### config.mk
export PLATFORM = ihp-sg13g2
export DESIGN_NAME = avalon_arbiter
export DESIGN_NICKNAME = d
export VERILOG_FILES = /design/src/rtl/avalon_arbiter_pkg.sv /design/src/rtl/avalon_arbiter.sv
export SDC_FILE = /design/constraint.sdc
export NUM_CORES = 1
export LEC_CHECK = 0
export BUFFER_PORTS_ARGS = -buffer_cell sg13g2_buf_2
export CORE_AREA = 20 20 290 293
export DETAILED_ROUTE_END_ITERATION = 16
export DIE_AREA = 0 0 310 313
export GPL_ROUTABILITY_DRIVEN = 0
export SETUP_SLACK_MARGIN = 0.02
export SYNTH_ARGS = -nofsm -noshare
export SYNTH_HDL_FRONTEND = slang
export SYNTH_SLANG_ARGS = --single-unit
### constraint.sdc
create_clock -name interface_clock -period 2.36 [get_ports interface_clock]
set_input_delay 0.118 -clock interface_clock [delete_from_list [all_inputs] [get_ports interface_clock]]
set_output_delay 0.118 -clock interface_clock [all_outputs]
set_load 0.05 [all_outputs]
### src/rtl/avalon_arbiter_pkg.sv
// Shared types and default widths for the two-port Avalon arbiter.
package avalon_arbiter_pkg;

   localparam int DEFAULT_INTERFACE_WIDTH_BITS = 128;
   localparam int DEFAULT_INTERFACE_ADDR_BITS  = 26;

   typedef enum logic [1:0] {
      IDLE,
      GRANT0,
      GRANT1
   } arb_state_t;

   // A requester wants the bus whenever either strobe is raised.
   function automatic logic isRequesting(input logic rd, input logic wr);
      return rd | wr;
   endfunction

endpackage

### src/rtl/avalon_arbiter.sv
// Two-port Avalon-MM arbiter: m0 (display reader) has priority from IDLE,
// m1 (fractal writer) is protected from preemption until its beat limit.
module avalon_arbiter
   import avalon_arbiter_pkg::*;
#(
   parameter int INTERFACE_WIDTH_BITS = DEFAULT_INTERFACE_WIDTH_BITS,
   parameter int INTERFACE_ADDR_BITS  = DEFAULT_INTERFACE_ADDR_BITS,
   parameter int MAX_GRANT_BEATS      = 64
) (
   input  logic                              interface_clock,
   input  logic                              reset,

   input  logic [INTERFACE_ADDR_BITS-1:0]    m0_address,
   input  logic [INTERFACE_WIDTH_BITS/8-1:0] m0_byte_enable,
   input  logic                              m0_read,
   input  logic                              m0_write,
   input  logic [INTERFACE_WIDTH_BITS-1:0]   m0_write_data,
   output logic [INTERFACE_WIDTH_BITS-1:0]   m0_read_data,
   output logic                              m0_acknowledge,

   input  logic [INTERFACE_ADDR_BITS-1:0]    m1_address,
   input  logic [INTERFACE_WIDTH_BITS/8-1:0] m1_byte_enable,
   input  logic                              m1_read,
   input  logic                              m1_write,
   input  logic [INTERFACE_WIDTH_BITS-1:0]   m1_write_data,
   output logic [INTERFACE_WIDTH_BITS-1:0]   m1_read_data,
   output logic                              m1_acknowledge,

   output logic [INTERFACE_ADDR_BITS-1:0]    interface_address,
   output logic [INTERFACE_WIDTH_BITS/8-1:0] interface_byte_enable,
   output logic                              interface_read,
   output logic                              interface_write,
   output logic [INTERFACE_WIDTH_BITS-1:0]   interface_write_data,
   input  logic [INTERFACE_WIDTH_BITS-1:0]   interface_read_data,
   input  logic                              interface_acknowledge,

   output logic                              protocol_error,
   input  logic                              protocol_error_reset
);

   localparam int BEAT_BITS = $clog2(MAX_GRANT_BEATS + 1);
   localparam logic [BEAT_BITS-1:0] BEAT_MAX      = BEAT_BITS'(MAX_GRANT_BEATS);
   localparam logic [BEAT_BITS-1:0] BEAT_LAST_ACK = BEAT_BITS'(MAX_GRANT_BEATS - 1);

   arb_state_t             r_state;
   arb_state_t             w_nextState;
   logic [BEAT_BITS-1:0]   r_beatCount;
   logic                   r_protocolError;

   logic                   w_m0Req;
   logic                   w_m1Req;
   logic                   w_limitHit;
   logic                   w_errSet;

   assign w_m0Req    = isRequesting(m0_read, m0_write);
   assign w_m1Req    = isRequesting(m1_read, m1_write);
   assign w_limitHit = interface_acknowledge && (r_beatCount >= BEAT_LAST_ACK);

   // Read and write together is illegal; so is an acknowledge with no owner.
   assign w_errSet = (m0_read & m0_write) | (m1_read & m1_write)
                   | ((r_state == IDLE) & interface_acknowledge);

   assign m0_read_data   = interface_read_data;
   assign m1_read_data   = interface_read_data;
   assign protocol_error = r_protocolError;

   always_ff @(posedge interface_clock or posedge reset) begin
      if (reset) begin
         r_state <= IDLE;
      end else begin
         r_state <= w_nextState;
      end
   end

   // The grant only moves when the owner releases or on an acknowledged beat,
   // so a transfer already on the bus is never redirected to the other port.
   always_comb begin
      w_nextState = r_state;
      case (r_state)
         IDLE: begin
            if (w_m0Req) begin
               w_nextState = GRANT0;
            end else if (w_m1Req) begin
               w_nextState = GRANT1;
            end
         end
         GRANT0: begin
            if (!w_m0Req) begin
               w_nextState = w_m1Req ? GRANT1 : IDLE;
            end else if (w_limitHit && w_m1Req) begin
               w_nextState = GRANT1;
            end
         end
         GRANT1: begin
            if (!w_m1Req) begin
               w_nextState = w_m0Req ? GRANT0 : IDLE;
            end else if (w_limitHit && w_m0Req) begin
               w_nextState = GRANT0;
            end
         end
         default: w_nextState = IDLE;
      endcase
   end

   always_ff @(posedge interface_clock or posedge reset) begin
      if (reset) begin
         r_beatCount <= '0;
      end else if (w_nextState != r_state) begin
         r_beatCount <= '0;
      end else if ((r_state != IDLE) && interface_acknowledge && (r_beatCount != BEAT_MAX)) begin
         r_beatCount <= r_beatCount + 1'b1;
      end
   end

   // A fresh error wins over a simultaneous clear request.
   always_ff @(posedge interface_clock or posedge reset) begin
      if (reset) begin
         r_protocolError <= 1'b0;
      end else if (w_errSet) begin
         r_protocolError <= 1'b1;
      end else if (protocol_error_reset) begin
         r_protocolError <= 1'b0;
      end
   end

   always_comb begin
      interface_address     = '0;
      interface_byte_enable = '0;
      interface_read        = 1'b0;
      interface_write       = 1'b0;
      interface_write_data  = '0;
      m0_acknowledge        = 1'b0;
      m1_acknowledge        = 1'b0;
      case (r_state)
         GRANT0: begin
            interface_address     = m0_address;
            interface_byte_enable = m0_byte_enable;
            interface_read        = m0_read;
            interface_write       = m0_write & ~m0_read;
            interface_write_data  = m0_write_data;
            m0_acknowledge        = interface_acknowledge;
         end
         GRANT1: begin
            interface_address     = m1_address;
            interface_byte_enable = m1_byte_enable;
            interface_read        = m1_read;
            interface_write       = m1_write & ~m1_read;
            interface_write_data  = m1_write_data;
            m1_acknowledge        = interface_acknowledge;
         end
         default: ;
      endcase
   end

endmodule

==> results.json, run 1 <==
{
  "status": "completed",
  "cts_hold_buffers": 0,
  "route.detailed.vias_per_inst": 5.99,
  "synth-simple-area-share_pct": 5.54,
  "tritoncts": "built",
  "clock_sink_count": 10,
  "synth-seq-area-share_pct": 7.67,
  "remaining_drc_errors": 0,
  "finalCriticalPeriod_ns": 1.69,
  "top_post_synthesis_cells_by_count": "sg13g2_buf_1 (256), sg13g2_inv_1 (176), sg13g2_a22oi_1 (173)",
  "port_bufs": 522,
  "groute.usage.overall_pct": 8.29,
  "fin_tns_setup_ns": 0,
  "fmax_mhz": 590,
  "syn-instance-count": 718,
  "wire_length_of_the_first_global_routing_pass_mm": 79.4,
  "timing.critical_path.required_ns": 2.24,
  "fill_cells": 5641,
  "num_antenna_cells": 0,
  "syn_to_final_growth_pct": 43.1,
  "chip_area_from_the_yosys_synthesis_statistics_um2": 6390,
  "effective_utilization_at_floorplan_pct": 8.83,
  "synth.top_cells.by_area": "sg13g2_a22oi_1 (29%), sg13g2_buf_1 (29%), sg13g2_inv_1 (15%)",
  "fanout_violations": 0,
  "cts_setup_buffers": 0,
  "clk-insertion-delay-late_ns": 0.12,
  "routedWlPerCell_um": 65.3,
  "place.detailed.instances": 998,
  "critical_path.most_common_cell": "sg13g2_buf_1",
  "die-width_um": 310,
  "cts-root-to-sink-buffers": 2,
  "std_cell_rows": 71,
  "power-per-cell-area_nw_per_um2": 276,
  "hold-path-endpoint": "protocol_error",
  "rrSetupSlack_ns": 1.08,
  "post-synth-top-area-fraction_pct": 29.4,
  "critical_path.reg2reg.startpoint": "r_beatCount[0]",
  "first_pass_detailed_route_iteration_total": 4,
  "syn_avg_cell_area_um2": 8.91,
  "routed-via-count": 5991,
  "ff_to_ff_path_depth": 4,
  "crit_fanout": 8,
  "fin_skew_ns": 0.000536,
  "p_leak_nw": 3960,
  "synth_top_cell_by_area": "sg13g2_a22oi_1",
  "grt.metal3_usage_pct": 13.2,
  "area.sequential_um2": 490,
  "worstSetupStartpointType": "register",
  "biggest_cell_delay_along_the_critical_path_ns": 0.24,
  "tightest_slew_ns": 0.485,
  "period_share_pct": 71.8,
  "globalRoute.busiestLayer": "Metal2",
  "vias_in_the_first_global_route": 5772,
  "synth-main-ff-cell": "sg13g2_dfrbpq_1",
  "wirelength_mm": 65.4,
  "numCtsBuffers": 3,
  "cts.repair.resized": 0,
  "cts-htree-levels": 1,
  "dieHeight_um": 313,
  "post_synth_instance_area_um2": 6400,
  "floorplan.tapcells": 0,
  "timing.final.max_slew_violations": 0,
  "path_cells": "nor2b_1, buf_2, buf_1, buf_1, buf_1, a22oi_1, inv_1, buf_2",
  "report.final.setup_viol": 0,
  "critical_path.endpoint_type": "output pin",
  "cp_data_arrival_time_ns": 1.58,
  "grt_util_metal4_pct": 0.789,
  "cts_root_buffer": "sg13g2_buf_8",
  "hold_class": "primary input to register",
  "number_of_register_bits_inferred_by_synthesis": 10,
  "fin_cells": 1001,
  "synth_compound_area_share_pct": 31.5,
  "multi_input_comb_area_um2": 2460,
  "reg2reg_to": "r_beatCount[0]",
  "placeableCoreArea_um2": 72400,
  "unrepaired_setup_endpoints_after_global_routing": "no",
  "clkSlewWorstSetupHoldPaths_ns": 0.02,
  "io_pins": 907,
  "slowest_stage": "sg13g2_dfrbpq_1",
  "nets_in_the_synthesized_netlist": 1194,
  "final_net_count": 1479,
  "postRouteAntennaNets": 0,
  "maxSlewHeadroom_pct": 80.7,
  "mux_share_of_post_synthesis_cell_area_pct": 0,
  "groute.layer.metal2.usage_pct": 19.9,
  "post_synth_num_cell_types": 24,
  "global_route.overflow_total": 0,
  "path_class": "register to output pin",
  "max-cap-violations": 0,
  "synth-warning-count": 1,
  "timing.hold.worst_path_depth": 3,
  "parity_gate_share_of_the_synthesized_area_counting_xor_and_xnor_cells_pct": 1.36,
  "drive_above_1_share_pct": 52.7,
  "drt_iter0_markers": 442,
  "main_combinational_cell_family_by_area_after_synthesis": "buffers and inverters",
  "antenna_found_initial": 11,
  "die-area_um2": 97000,
  "grt_max_degree": 9,
  "post-synth-top-count-cell": "sg13g2_buf_1",
  "finalHoldViolCount": 0,
  "hpwl_mm": 61.7,
  "max-vdd-ir-drop_mv": 5.23,
  "min-delay-start": "interface_acknowledge"
}
## worst max-delay path by stage
stage,startpoint,end,cells past startpoint
2_1_floorplan,r_state[0],interface_byte_enable[0],7
3_3_place_gp,r_state[1],interface_write_data[123],8
3_5_place_dp,r_state[1],interface_write_data[36],7
4_1_cts,r_state[1],interface_write_data[36],7
5_1_grt,r_state[1],interface_write_data[36],7
6_report,r_state[1],interface_write_data[123],8
## metal layers
layer	wire length (um)	vias to the layer above	part of all wire, %
Metal1	-	2649	-
Metal2	33300	3003	51
Metal3	28800	317	44
Metal4	3100	22	4.7
Metal5	140	-	0.21
## kinds of logic (layout without fill, tap and decap cells)
family,Yosys count,count (layout)
buffers and inverters,477,760
AO/OA/AOI/OAI,186,186
AND/OR/NAND/NOR,39,39
flip-flops,10,10
XOR/XNOR,6,6
## power by group
group	internal (mW)	switching, mW
sequential	0.244	0.00732
clock	0.0934	0.0400
combinational	0.636	1.50
## registers in the layout, indices dropped and copies added (netlist names)
name,cells
r_beatCount,7
r_state,2
protocol_error,1
## worst max-delay path: cells and delay by family (launching register included)
kind                   cells  cell delay [ns]
flip-flops                 1             0.24
AO/OA/AOI/OAI              1             0.13
AND/OR/NAND/NOR            1             0.17
buffers and inverters      6             0.91
## cell usage in the layout, fill, tap and decap left out, drive strengths merged, types with 4 or more instances in the layout
master and instances:
nor2 8, a21oi 6, a22oi 173, inv 176, nor2b 4, xnor2 6
buf 584, dfrbpq 10, nor4 5, and2 5, nand2 6
## through the flow
stage               utilization [%]  setup slack, ns  hold WS, ns  area [um2]  power [mW]
floorplan                         -             1.35        0.217        6400        2.12
CTS                            12.6            0.632        0.204        9160        2.54
global placement               12.5            0.775        0.236        9080        2.39
finish                         12.6            0.665        0.204        9160        2.53
detailed placement             12.5            0.767        0.236        9080        2.40
global route                   12.6            0.475        0.223        9160        2.66
## cell type report
type | instances | area share [%]
sequential | 10 | 5.35
multi-input combinational | 231 | 26.9
inverter | 176 | 10.5
clock buffer | 3 | 0.773
timing repair buffer | 581 | 56.5
(Power assumes the default switching activity.)
==> run 2, diff against run 1 <==
--- a/config.mk
+++ b/config.mk
@@ -6,9 +6,9 @@
 export NUM_CORES = 1
 export LEC_CHECK = 0
 export BUFFER_PORTS_ARGS = -buffer_cell sg13g2_buf_2
-export CORE_AREA = 20 20 290 293
+export CORE_AREA = 20 20 291 294
 export DETAILED_ROUTE_END_ITERATION = 16
-export DIE_AREA = 0 0 310 313
+export DIE_AREA = 0 0 311 314
 export GPL_ROUTABILITY_DRIVEN = 0
 export SETUP_SLACK_MARGIN = 0.02
 export SYNTH_ARGS = -nofsm -noshare
==> constraint.sdc (replaced) <==
create_clock -name interface_clock -period 1.7 [get_ports interface_clock]
set_input_delay 0.085 -clock interface_clock [delete_from_list [all_inputs] [get_ports interface_clock]]
set_output_delay 0.085 -clock interface_clock [all_outputs]
set_load 0.05 [all_outputs]
==> run 2 against run 1 <==
Net effect:
- worst setup slack got worse by 0.44 ns
- global-route usage increased by 0.059 points
- register-to-register slack got worse by 0.68 ns
- clock skew about the same
- combinational power increased by 40%
- sequential power increased by 39%
==> results.json, run 2 (synthesis gave the netlist of run 1 again) <==
{
  "groute.usage.overall_pct": 8.35,
  "power-per-cell-area_nw_per_um2": 381,
  "path_class": "register to output pin",
  "num_antenna_cells": 0,
  "dieHeight_um": 314,
  "mostFrequentLayoutCell": "sg13g2_buf_2",
  "finalHoldViolCount": 0,
  "max-cap-violations": 0,
  "cts-root-to-sink-buffers": 2,
  "fanout_violations": 0,
  "worstSetupStartpointType": "register",
  "clk-insertion-delay-late_ns": 0.12,
  "share_comb_of_total_power_pct": 84.7,
  "critical-path-top-delay-family": "buffers and inverters",
  "cp_data_arrival_time_ns": 1.39,
  "final_net_count": 1489,
  "die-width_um": 311,
  "tightest_slew_ns": 0.471,
  "fmax_mhz": 677,
  "period_share_pct": 86.9,
  "antenna_found_initial": 17,
  "crit_fanout": 8,
  "maxSlewHeadroom_pct": 81.2,
  "report.final.setup_viol": 0,
  "io_pins": 907,
  "status": "completed",
  "timing.final.max_slew_violations": 0,
  "die-area_um2": 97700,
  "route.metal3.wl_mm": 29.6,
  "std_cell_rows": 71,
  "drive_above_1_share_pct": 52.9,
  "clock_sink_count": 10,
  "cts_setup_buffers": 0,
  "hold_class": "primary input to register",
  "vias_in_the_first_global_route": 5808,
  "fin_tns_setup_ns": 0,
  "wl_metal4_mm": 2.61,
  "internal_power_mw": 1.37,
  "critical_path.endpoint_type": "output pin",
  "grt_max_degree": 9,
  "unrepaired_setup_endpoints_after_global_routing": "no",
  "routedWlPerCell_um": 66.0,
  "fin_cells": 1011,
  "power.share.switching_pct": 61.0,
  "floorplan.tapcells": 0,
  "max-vdd-ir-drop_mv": 5.00,
  "largest_register_ffs": 7,
  "numCtsBuffers": 3,
  "global_route.overflow_total": 0,
  "regMostFlops": "r_beatCount",
  "clkSlewWorstSetupHoldPaths_ns": 0.02,
  "first_pass_detailed_route_iteration_total": 4,
  "tritoncts": "built",
  "routed-via-count": 6080,
  "power_switching_mw": 2.15,
  "place.detailed.instances": 1008,
  "cts_root_buffer": "sg13g2_buf_8",
  "postRouteAntennaNets": 0,
  "biggest_cell_delay_along_the_critical_path_ns": 0.24,
  "wire_length_of_the_first_global_routing_pass_mm": 80.4,
  "critical_path.most_common_cell": "sg13g2_buf_2",
  "placeableCoreArea_um2": 72700,
  "slowest_stage": "sg13g2_dfrbpq_1",
  "cts-htree-levels": 1,
  "cts_hold_buffers": 0,
  "syn_to_final_growth_pct": 44.7,
  "most-common-layout-cells": "sg13g2_buf_2 (530), sg13g2_inv_1 (176), sg13g2_a22oi_1 (173), sg13g2_buf_1 (59), sg13g2_dfrbpq_1 (10)",
  "fin_skew_ns": 0.000705,
  "power_frac_seq_pct": 9.9,
  "drt_iter0_markers": 408,
  "cts.repair.resized": 0,
  "remaining_drc_errors": 0,
  "critPathBufInv": 5,
  "timing.critical_path.required_ns": 1.62,
  "hpwl_mm": 63.5,
  "clock_power_share_pct": 5.4,
  "finalCriticalPeriod_ns": 1.48,
  "port_bufs": 522,
  "path_cells": "nor2b_1, buf_2, buf_8, buf_1, a22oi_1, inv_1, buf_2",
  "wirelength_mm": 66.8,
  "effective_utilization_at_floorplan_pct": 8.80,
  "route.detailed.vias_per_inst": 6.01,
  "p_leak_nw": 3970,
  "metal2_length_mm": 34.3
}
==> run 2: cell count changes in the layout (fill, tap and decap cells not counted), sizes merged <==
cell,change
buf,+10
==> run 2: area by class of cell <==
cell class | instances | area [um2]
Fill cell | 5643 | 63400
Timing Repair Buffer | 591 | 5270
Multi-Input combinational cell | 231 | 2460
Inverter | 176 | 958
Sequential cell | 10 | 490
Clock buffer | 3 | 70.8
==> run 2: worst min-delay path: stages <==
cell,delay [ns]
sg13g2_buf_2,0.09
sg13g2_nand2_1,0.04
sg13g2_nand2_1,0.04
==> run 2: final timing paths <==
kind                            slack [ns]                        to             startpoint  depth (start not counted)
min in group asynchronous             0.29            r_beatCount[2]                  reset                          2
worst min-delay path                  0.17            protocol_error  interface_acknowledge                          3
worst max register to register        0.40            r_beatCount[0]         r_beatCount[0]                          4
max in group asynchronous             1.19                r_state[1]                  reset                          3
worst max-delay path                  0.22  interface_write_data[22]             r_state[1]                          7
worst min register to register        0.33            r_beatCount[0]         r_beatCount[0]                          2
==> run 2: metrics by stage <==
step | worst slack (ns) | utilization, % | hold WS [ns] | instance area [um2] | total power [mW]
after floorplan | 0.722 | - | 0.184 | 6400 | 2.94
after global placement | 0.351 | 12.6 | 0.170 | 9180 | 3.35
after detailed placement | 0.335 | 12.6 | 0.170 | 9180 | 3.35
after CTS | 0.195 | 12.7 | 0.163 | 9260 | 3.54
after global routing | 0.104 | 12.7 | 0.170 | 9260 | 3.71
final | 0.223 | 12.7 | 0.166 | 9260 | 3.53
==> run 2: power groups by stage <==
stage / Clock [mW] / Sequential [mW] / Combinational [mW]
finish: 0.191 / 0.350 / 2.99
floorplan: 0 / 0.352 / 2.59
global route: 0.199 / 0.352 / 3.16
detailed placement: 0 / 0.352 / 3.00
global placement: 0 / 0.351 / 3.00
CTS: 0.190 / 0.350 / 3.00
==> run 2: layer usage <==
layer   global-route usage, %  share of wire, %  vias to the layer above
Metal5                      0              0.41                        -
Metal2                   20.0                51                     3052
Metal1                      -                 -                     2665
Metal3                   13.6                44                      329
Metal4                  0.582               3.9                       34
==> run 3, diff against run 2 <==
--- a/config.mk
+++ b/config.mk
@@ -5,10 +5,10 @@
 export SDC_FILE = /design/constraint.sdc
 export NUM_CORES = 1
 export LEC_CHECK = 0
-export BUFFER_PORTS_ARGS = -buffer_cell sg13g2_buf_2
-export CORE_AREA = 20 20 291 294
+export CORE_AREA = 20 20 288 291
 export DETAILED_ROUTE_END_ITERATION = 16
-export DIE_AREA = 0 0 311 314
+export DIE_AREA = 0 0 308 311
+export DONT_BUFFER_PORTS = 1
 export GPL_ROUTABILITY_DRIVEN = 0
 export SETUP_SLACK_MARGIN = 0.02
 export SYNTH_ARGS = -nofsm -noshare
==> run 3 against run 2 <==
Net effect:
- via count is 21% lower
- worst setup slack improved by 0.065 ns
- non-clock buffer count shrank 366
- routed wire length decreased by 6.7%
- clock-buffer cell count unchanged
- critical path type unchanged
- critical endpoint is now interface_write_data[18]
- largest cell class unchanged
- largest power group unchanged
==> results.json, run 3 (synthesis gave the netlist of run 1 again) <==
{
  "most-common-layout-cells": "sg13g2_inv_1 (176), sg13g2_a22oi_1 (173), sg13g2_buf_8 (157), sg13g2_buf_1 (61), sg13g2_dfrbpq_1 (10)",
  "effective_utilization_at_floorplan_pct": 9.02,
  "fanout_violations": 0,
  "hpwl_mm": 59.6,
  "unrepaired_setup_endpoints_after_global_routing": "no",
  "power-per-cell-area_nw_per_um2": 509,
  "die-area_um2": 95800,
  "floorplan.tapcells": 0,
  "critical_path.endpoint_type": "output pin",
  "num_antenna_cells": 0,
  "fmax_mhz": 708,
  "slowest_stage": "sg13g2_dfrbpq_1",
  "critical-path-top-delay-family": "buffers and inverters",
  "period_share_pct": 83.1,
  "postRouteAntennaNets": 0,
  "cts-root-to-sink-buffers": 2,
  "cts.repair.resized": 0,
  "critPathBufInv": 5,
  "dieHeight_um": 311,
  "p_leak_nw": 4000,
  "routed-via-count": 4777,
  "cts-htree-levels": 1,
  "cp_data_arrival_time_ns": 1.33,
  "path_class": "register to output pin",
  "route.detailed.vias_per_inst": 7.41,
  "placement.setup.worst_slack_ns": 0.396,
  "cts_root_buffer": "sg13g2_buf_8",
  "worstSetupStartpointType": "register",
  "clk-insertion-delay-late_ns": 0.12,
  "grt_max_degree": 9,
  "wire_length_of_the_first_global_routing_pass_mm": 74.3,
  "mostFrequentLayoutCell": "sg13g2_inv_1",
  "numCtsBuffers": 3,
  "drt_iter0_markers": 395,
  "regMostFlops": "r_beatCount",
  "global_route.overflow_total": 0,
  "tightest_slew_ns": 0.578,
  "std_cell_rows": 70,
  "drive_above_1_share_pct": 25.9,
  "io_pins": 907,
  "cts_setup_buffers": 0,
  "first_pass_detailed_route_iteration_total": 4,
  "vias_in_the_first_global_route": 4413,
  "max-cap-violations": 0,
  "status": "completed",
  "report.final.setup_viol": 0,
  "timing.critical_path.required_ns": 1.62,
  "clkSlewWorstSetupHoldPaths_ns": 0.02,
  "routedWlPerCell_um": 96.6,
  "fin_tns_setup_ns": 0,
  "final_net_count": 1123,
  "timing.final.max_slew_violations": 0,
  "postLayoutSetupSlackWorst_ns": 0.288,
  "tritoncts": "built",
  "placeableCoreArea_um2": 70900,
  "maxSlewHeadroom_pct": 76.9,
  "crit_fanout": 8,
  "max-vdd-ir-drop_mv": 6.35,
  "die-width_um": 308,
  "finalHoldViolCount": 0,
  "critical_path.most_common_cell": "sg13g2_buf_2",
  "clock_sink_count": 10,
  "biggest_cell_delay_along_the_critical_path_ns": 0.24,
  "port_bufs": 0,
  "wirelength_mm": 62.3,
  "path_cells": "nor2b_1, buf_2, buf_2, buf_1, a22oi_1, inv_1, buf_8",
  "hold_class": "primary input to register",
  "antenna_found_initial": 15,
  "groute.usage.overall_pct": 8.08,
  "largest_register_ffs": 7,
  "fin_skew_ns": 0.000346,
  "finalCriticalPeriod_ns": 1.41,
  "syn_to_final_growth_pct": 27.5,
  "remaining_drc_errors": 0,
  "fill_cells": 5351,
  "cts_hold_buffers": 0
}
[run 3: changes by cell type in the layout (fill, tap and decap cells not counted)]
cell	previous run	this run
sg13g2_buf_1	59	61
sg13g2_buf_2	530	8
sg13g2_buf_4	1	2
sg13g2_buf_8	4	157
[run 3: stage by stage]
| stage | utilization, % | area [um2] | power [mW] | hold WS, ns | instances |
|---|---|---|---|---|---|
| floorplan | - | 6400 | 2.94 | 0.184 | 718 |
| global placement | 11.4 | 8090 | 3.97 | 0.170 | 642 |
| detailed placement | 11.4 | 8090 | 3.98 | 0.170 | 642 |
| CTS | 11.5 | 8160 | 4.18 | 0.0612 | 645 |
| global route | 11.5 | 8160 | 4.33 | 0.0614 | 645 |
| finish | 11.5 | 8160 | 4.15 | 0.0608 | 645 |
[run 3: final cells by class]
| class | instances | area [um2] | share of cell area [%] |
|---|---|---|---|
| Timing Repair Buffer | 225 | 4180 | 51.2 |
| Multi-Input combinational cell | 231 | 2460 | 30.2 |
| Inverter | 176 | 958 | 11.7 |
| Clock buffer | 3 | 70.8 | 0.867 |
| Sequential cell | 10 | 490 | 6.01 |
[run 3: worst paths after layout]
check | start | cells past startpoint | slack, ns | end
max | r_state[1] | 7 | 0.29 | interface_write_data[18]
min | interface_acknowledge | 2 | 0.06 | protocol_error
max reg2reg | r_beatCount[1] | 4 | 0.41 | r_beatCount[0]
min reg2reg | r_beatCount[0] | 2 | 0.33 | r_beatCount[0]
max in group asynchronous | reset | 2 | 1.27 | r_state[1]
min in group asynchronous | reset | 1 | 0.16 | protocol_error
[run 3: metal layers]
metal | part of all wire, % | vias up | routed length [um] | GRT usage, %
Metal1 | - | 1931 | - | -
Metal2 | 50 | 2456 | 31200 | 19.1
Metal3 | 44 | 360 | 27400 | 12.9
Metal4 | 5.5 | 30 | 3410 | 1.06
Metal5 | 0.36 | - | 223 | 0
[run 3: power by group]
group          internal, mW  switching (mW)
Clock                 0.130          0.0570
Combinational          1.50            2.11
Sequential            0.339          0.0155
